==> config.mk <==
export PLATFORM = ihp-sg13g2
export DESIGN_NAME = key_valid_ctrl
export DESIGN_NICKNAME = d
export VERILOG_FILES = /design/src/rtl/key_ctrl_pkg.sv /design/src/rtl/key_sync.sv /design/src/rtl/key_valid_ctrl.sv
export SDC_FILE = /design/constraint.sdc
export NUM_CORES = 1
export LEC_CHECK = 0
export BUFFER_PORTS_ARGS = -buffer_cell sg13g2_buf_4
export CORE_MARGIN = 30
export CORE_UTILIZATION = 50
export DETAILED_ROUTE_END_ITERATION = 7
export HOLD_SLACK_MARGIN = 0.03
export PLACE_DENSITY = 0.67
export SLEW_MARGIN = 0
export SYNTH_ARGS = -nofsm -noshare
export SYNTH_HDL_FRONTEND = slang
export SYNTH_SLANG_ARGS = --single-unit
export TNS_END_PERCENT = 100
==> constraint.sdc <==
create_clock -name sys_clk -period 1.6 [get_ports sys_clk]
set_input_delay 0.16 -clock sys_clk [delete_from_list [all_inputs] [get_ports sys_clk]]
set_output_delay 0.16 -clock sys_clk [all_outputs]
set_load 0.01 [all_outputs]
==> src/rtl/key_ctrl_pkg.sv <==
// Shared types and default timing constants for the key/valid control stage.
package key_ctrl_pkg;

  typedef enum logic [1:0] {IDLE, PRESS_DB, HELD, RELEASE_DB} key_state_t;

  // 20 ms debounce and 5 s auto-off at 50 MHz, both expressed as count-1.
  localparam int unsigned DEBOUNCE_CNT_DEF = 999_999;
  localparam int unsigned AUTO_OFF_CNT_DEF = 249_999_999;

endpackage

==> src/rtl/key_sync.sv <==
// Two-flop synchroniser for one asynchronous input, with a selectable reset level.
module key_sync #(
  parameter logic RST_VAL = 1'b1
) (
  input  logic i_clk,
  input  logic i_rst,
  input  logic i_d,
  output logic o_q
);

  logic r_meta;
  logic r_q;

  always_ff @(posedge i_clk or posedge i_rst) begin
    if (i_rst) begin
      r_meta <= RST_VAL;
      r_q    <= RST_VAL;
    end else begin
      r_meta <= i_d;
      r_q    <= r_meta;
    end
  end

  assign o_q = r_q;

endmodule

==> src/rtl/key_valid_ctrl.sv <==
// Debounces an active-low push-button and toggles the flasher valid on each press.
// Optional valid auto-off timer is enabled by defining KEY_AUTO_OFF_EN.
module key_valid_ctrl
  import key_ctrl_pkg::*;
#(
  parameter int unsigned DEBOUNCE_CNT = DEBOUNCE_CNT_DEF
`ifdef KEY_AUTO_OFF_EN
  , parameter int unsigned AUTO_OFF_CNT = AUTO_OFF_CNT_DEF
`endif
) (
  input  logic sys_clk,
  input  logic rst,
  input  logic key_in,
  output logic valid,
  output logic press_pulse,
  output logic key_level
);

  localparam int unsigned CNT_W = (DEBOUNCE_CNT > 0) ? $clog2(DEBOUNCE_CNT + 1) : 1;
  localparam logic [CNT_W-1:0] CNT_MAX = CNT_W'(DEBOUNCE_CNT);

  logic             w_key_s;
  key_state_t       r_state, w_state_nxt;
  logic [CNT_W-1:0] r_cnt, w_cnt_nxt;
  logic             r_valid, w_valid_nxt;
  logic             r_pulse, w_pulse_nxt;
  logic             r_level, w_level_nxt;
  logic             w_press;

  key_sync #(.RST_VAL(1'b1)) u_key_sync (
    .i_clk (sys_clk),
    .i_rst (rst),
    .i_d   (key_in),
    .o_q   (w_key_s)
  );

  always_ff @(posedge sys_clk or posedge rst) begin
    if (rst) begin
      r_state <= IDLE;
      r_cnt   <= '0;
      r_valid <= 1'b0;
      r_pulse <= 1'b0;
      r_level <= 1'b1;
    end else begin
      r_state <= w_state_nxt;
      r_cnt   <= w_cnt_nxt;
      r_valid <= w_valid_nxt;
      r_pulse <= w_pulse_nxt;
      r_level <= w_level_nxt;
    end
  end

  // Debounce FSM: the counter only advances while the level stays put.
  always_comb begin
    w_state_nxt = r_state;
    w_cnt_nxt   = r_cnt;
    w_pulse_nxt = 1'b0;
    w_level_nxt = r_level;
    w_press     = 1'b0;
    case (r_state)
      IDLE: begin
        if (!w_key_s) begin
          w_state_nxt = PRESS_DB;
          w_cnt_nxt   = '0;
        end
      end
      PRESS_DB: begin
        if (w_key_s) begin
          w_state_nxt = IDLE;
        end else if (r_cnt == CNT_MAX) begin
          w_state_nxt = HELD;
          w_pulse_nxt = 1'b1;
          w_level_nxt = 1'b0;
          w_press     = 1'b1;
        end else begin
          w_cnt_nxt = r_cnt + CNT_W'(1);
        end
      end
      HELD: begin
        if (w_key_s) begin
          w_state_nxt = RELEASE_DB;
          w_cnt_nxt   = '0;
        end
      end
      RELEASE_DB: begin
        if (!w_key_s) begin
          w_state_nxt = HELD;
        end else if (r_cnt == CNT_MAX) begin
          w_state_nxt = IDLE;
          w_level_nxt = 1'b1;
        end else begin
          w_cnt_nxt = r_cnt + CNT_W'(1);
        end
      end
    endcase
  end

`ifdef KEY_AUTO_OFF_EN
  localparam int unsigned TMR_W = (AUTO_OFF_CNT > 0) ? $clog2(AUTO_OFF_CNT + 1) : 1;
  localparam logic [TMR_W-1:0] TMR_MAX = TMR_W'(AUTO_OFF_CNT);

  logic [TMR_W-1:0] r_timer, w_timer_nxt;

  always_ff @(posedge sys_clk or posedge rst) begin
    if (rst) r_timer <= '0;
    else     r_timer <= w_timer_nxt;
  end

  // A press on the timeout cycle takes priority over the timeout.
  always_comb begin
    w_valid_nxt = r_valid;
    w_timer_nxt = r_timer;
    if (w_press) begin
      w_valid_nxt = ~r_valid;
      w_timer_nxt = '0;
    end else if (!r_valid) begin
      w_timer_nxt = '0;
    end else if (r_timer == TMR_MAX) begin
      w_valid_nxt = 1'b0;
      w_timer_nxt = '0;
    end else begin
      w_timer_nxt = r_timer + TMR_W'(1);
    end
  end
`else
  always_comb begin
    w_valid_nxt = r_valid;
    if (w_press) w_valid_nxt = ~r_valid;
  end
`endif

  assign valid       = r_valid;
  assign press_pulse = r_pulse;
  assign key_level   = r_level;

endmodule

==> flow_summary.toml <==
[detailed_routing]
vias = 1096
antenna_left = 0
first_iter_violations = 22
firstDrtPassIters = 4
post_drt_wl_per_cell_um = 22.4
drcViolationCount = 0
vias_per_cell = 6.64
finalWirelength_um = 3700

[power_and_ir_drop]
power_density_nw_per_um2 = 445
switchingPower_w = 0.000171
switching_share_pct = 14.0
comb_power_share_pct = 2.9
power.internal_w = 0.00105
p_leak_nw = 139
peakVddDrop_mv = 2.44
p_clk_share_pct = 21.0
seqPwrFrac_pct = 76.1

[floorplanning]
die_w_um = 131
rows = 18
dieArea_um2 = 17200
core_area_um2 = 4800
initial_core_util_pct = 52.5
pin_count = 6
die_y_um = 131
nWellTaps = 0

[job]
cap_violations = 0

[hold_path]
worstHoldStart = "key_in"
min_path_type = "in2reg"
whs_endpoint = "u_key_sync.r_meta"
worstHoldPathCells = 2

[sta]
setup_violations = 0
finalClockSkew_ns = 0.00298
period_share_pct = 89.0
hold_violations = 0
slew_viol_final = 0
fin_crit_ns = 1.42
worst_slack_ns = 0.176
tightest_slew_ns = 0.298
setup_tns_ns = 0
rsz0062_at_grt = "false"
hold_ws_ns = 0.0780
drv_fanout = 0
relSlewSlack_pct = 88.1
fmax_mhz = 702

[placement]
place_hpwl_um = 2850
globalplace.congestion = 0.479
placed_cell_area_um2 = 2650
post-place-ws_ns = 0.141
port_buffers = 5
dpl.cell_count = 157

[yosys]
ys_seq_area_share_pct = 52.5
yosys-top-cells-count = "dfrbpq_1, o21ai_1, nand2_1"
synthCells = 142
synth.distinct_cells = 24
syn_nets = 145
synth.avg_cell_area_um2 = 17.7
synth_area_um2 = 2520
ys_ff_latch = 27
synth_warnings = 1
synth.area.top_cells = "dfrbpq_1, o21ai_1, xnor2_1"
synth_area_leader_cell = "dfrbpq_1"
synth_top_cell_area_share_pct = 52.5
synth_most_common_cell = "dfrbpq_1"
ys.flop_type = "dfrbpq_1"

[setup_path]
r2r_end = "r_cnt[7]"
r2r_start = "r_cnt[7]"
startpoint_type = "flip-flop"
endpoint_kind = "flip-flop"
worstPathArrival_ns = 1.50
crit_type = "reg2reg"
rr_worst_depth = 6
critPathMaxFanout = 7
r2r_slack_ns = 0.18
worstPathRequired_ns = 1.67

[grt]
grt_max_degree = 9
grt_pass1_vias = 1060
grt_antenna_before_repair = 0
grt_overflow = 0
grt_pass1_wl_um = 6240
grt_usage_pct = 3.08

[finish]
diodes = 0
drive_gt1_share_pct = 15.2
area_growth_pct = 8.93
multi_input_area_um2 = 1120
fin_cells = 165
fin_nets = 169
seq_area_um2 = 1320
design_area_um2 = 2750
fillers = 268

[clocking]
htreeDepth = 2
clockRootBuffer = "buf_4"
clk_latency_ns = 0.20
postCtsHoldBufs = 0
clkSlewWorstSetupHoldPaths_ns = 0.05
cts-buffers-inserted = 5
clk_path_buf_depth = 2
clock_sinks = 27
cts_tree = "done"

[outcome]
status = "completed"
[metal layers]
metal / wire length, µm / up-vias / global-route usage, % / part of all wire (%)
Metal5: 20 / - / 0 / 0.54
Metal4: 105 / 2 / 0 / 2.8
Metal3: 1700 / 26 / 5.10 / 46
Metal2: 1870 / 491 / 7.50 / 51
Metal1: - / 577 / - / -
[flip-flops by register name, summed over array words and instances (netlist names)]
name and flops:
u_key_sync.r_meta 1, u_key_sync.o_q 1, press_pulse 1, valid 1, key_level 1, r_cnt 20
r_state 2
[cells by family after synthesis]
| logic type | after synthesis | synth area share (%) |
|---|---|---|
| simple gates | 61 | 25.6 |
| flops | 27 | 52.5 |
| buf+inv | 10 | 2.95 |
| compound gates | 35 | 13.8 |
| xor+xnor | 9 | 5.18 |
[critical path, stage by stage (launching register included)]
cell	delay, ns
dfrbpq_1	0.24
nor4_2	0.15
nand4_1	0.25
nor4_2	0.27
nor3_2	0.14
buf_1	0.18
a21oi_2	0.08
[placed cells by master (no fill, tap or decap), drive strengths merged]
cell,count
dfrbpq,27
o21ai,24
buf,24
inv,9
nand2,9
nor2,9
a21oi,9
nand3,8
xnor2,7
nand4,6
or3,6
nor3,6
or2,4
and4,4
nand2b,3
or4,3
nor4,2
xor2,2
a21o,2
and2,1
[timing repair]
item | CTS | global route
setup endpoints to repair | 0 | 4
gates resized for setup | 0 | 0
setup buffers | 0 | 2
[cell type report]
class / count / share of cell area (%)
Sequential cell: 27 / 48.2
Multi-Input combinational cell: 105 / 40.9
Timing Repair Buffer: 19 / 6.48
Clock buffer: 5 / 2.64
Inverter: 8 / 1.59
Clock inverter: 1 / 0.198
[power by group through the flow]
stage           logic, W  clock network (W)  registers (W)
2_1_floorplan  0.0000257                  0       0.000940
3_3_place_gp   0.0000348                  0       0.000942
3_5_place_dp   0.0000357                  0       0.000942
4_1_cts        0.0000357           0.000266       0.000929
5_1_grt        0.0000392           0.000285       0.000930
6_report       0.0000350           0.000257       0.000930
[how the worst max path moves through the flow]
stage	endpoint	from	slack, ns	cells after the start
3_5_place_dp	r_cnt[7]	r_cnt[7]	0.14	6
2_1_floorplan	valid	r_cnt[7]	0.24	5
6_report	r_cnt[7]	r_cnt[7]	0.18	6
4_1_cts	r_cnt[7]	r_cnt[7]	0.13	6
5_1_grt	r_cnt[7]	r_cnt[7]	0.06	6
3_3_place_gp	r_cnt[9]	r_cnt[7]	0.21	6
[stage by stage]
step	power [W]	util (%)
2_1_floorplan	0.000965	-
3_5_place_dp	0.000978	55.2
5_1_grt	0.00125	57.2
4_1_cts	0.00123	56.8
3_3_place_gp	0.000977	55.2
6_report	0.00122	57.2
(Power assumes the default switching activity.)
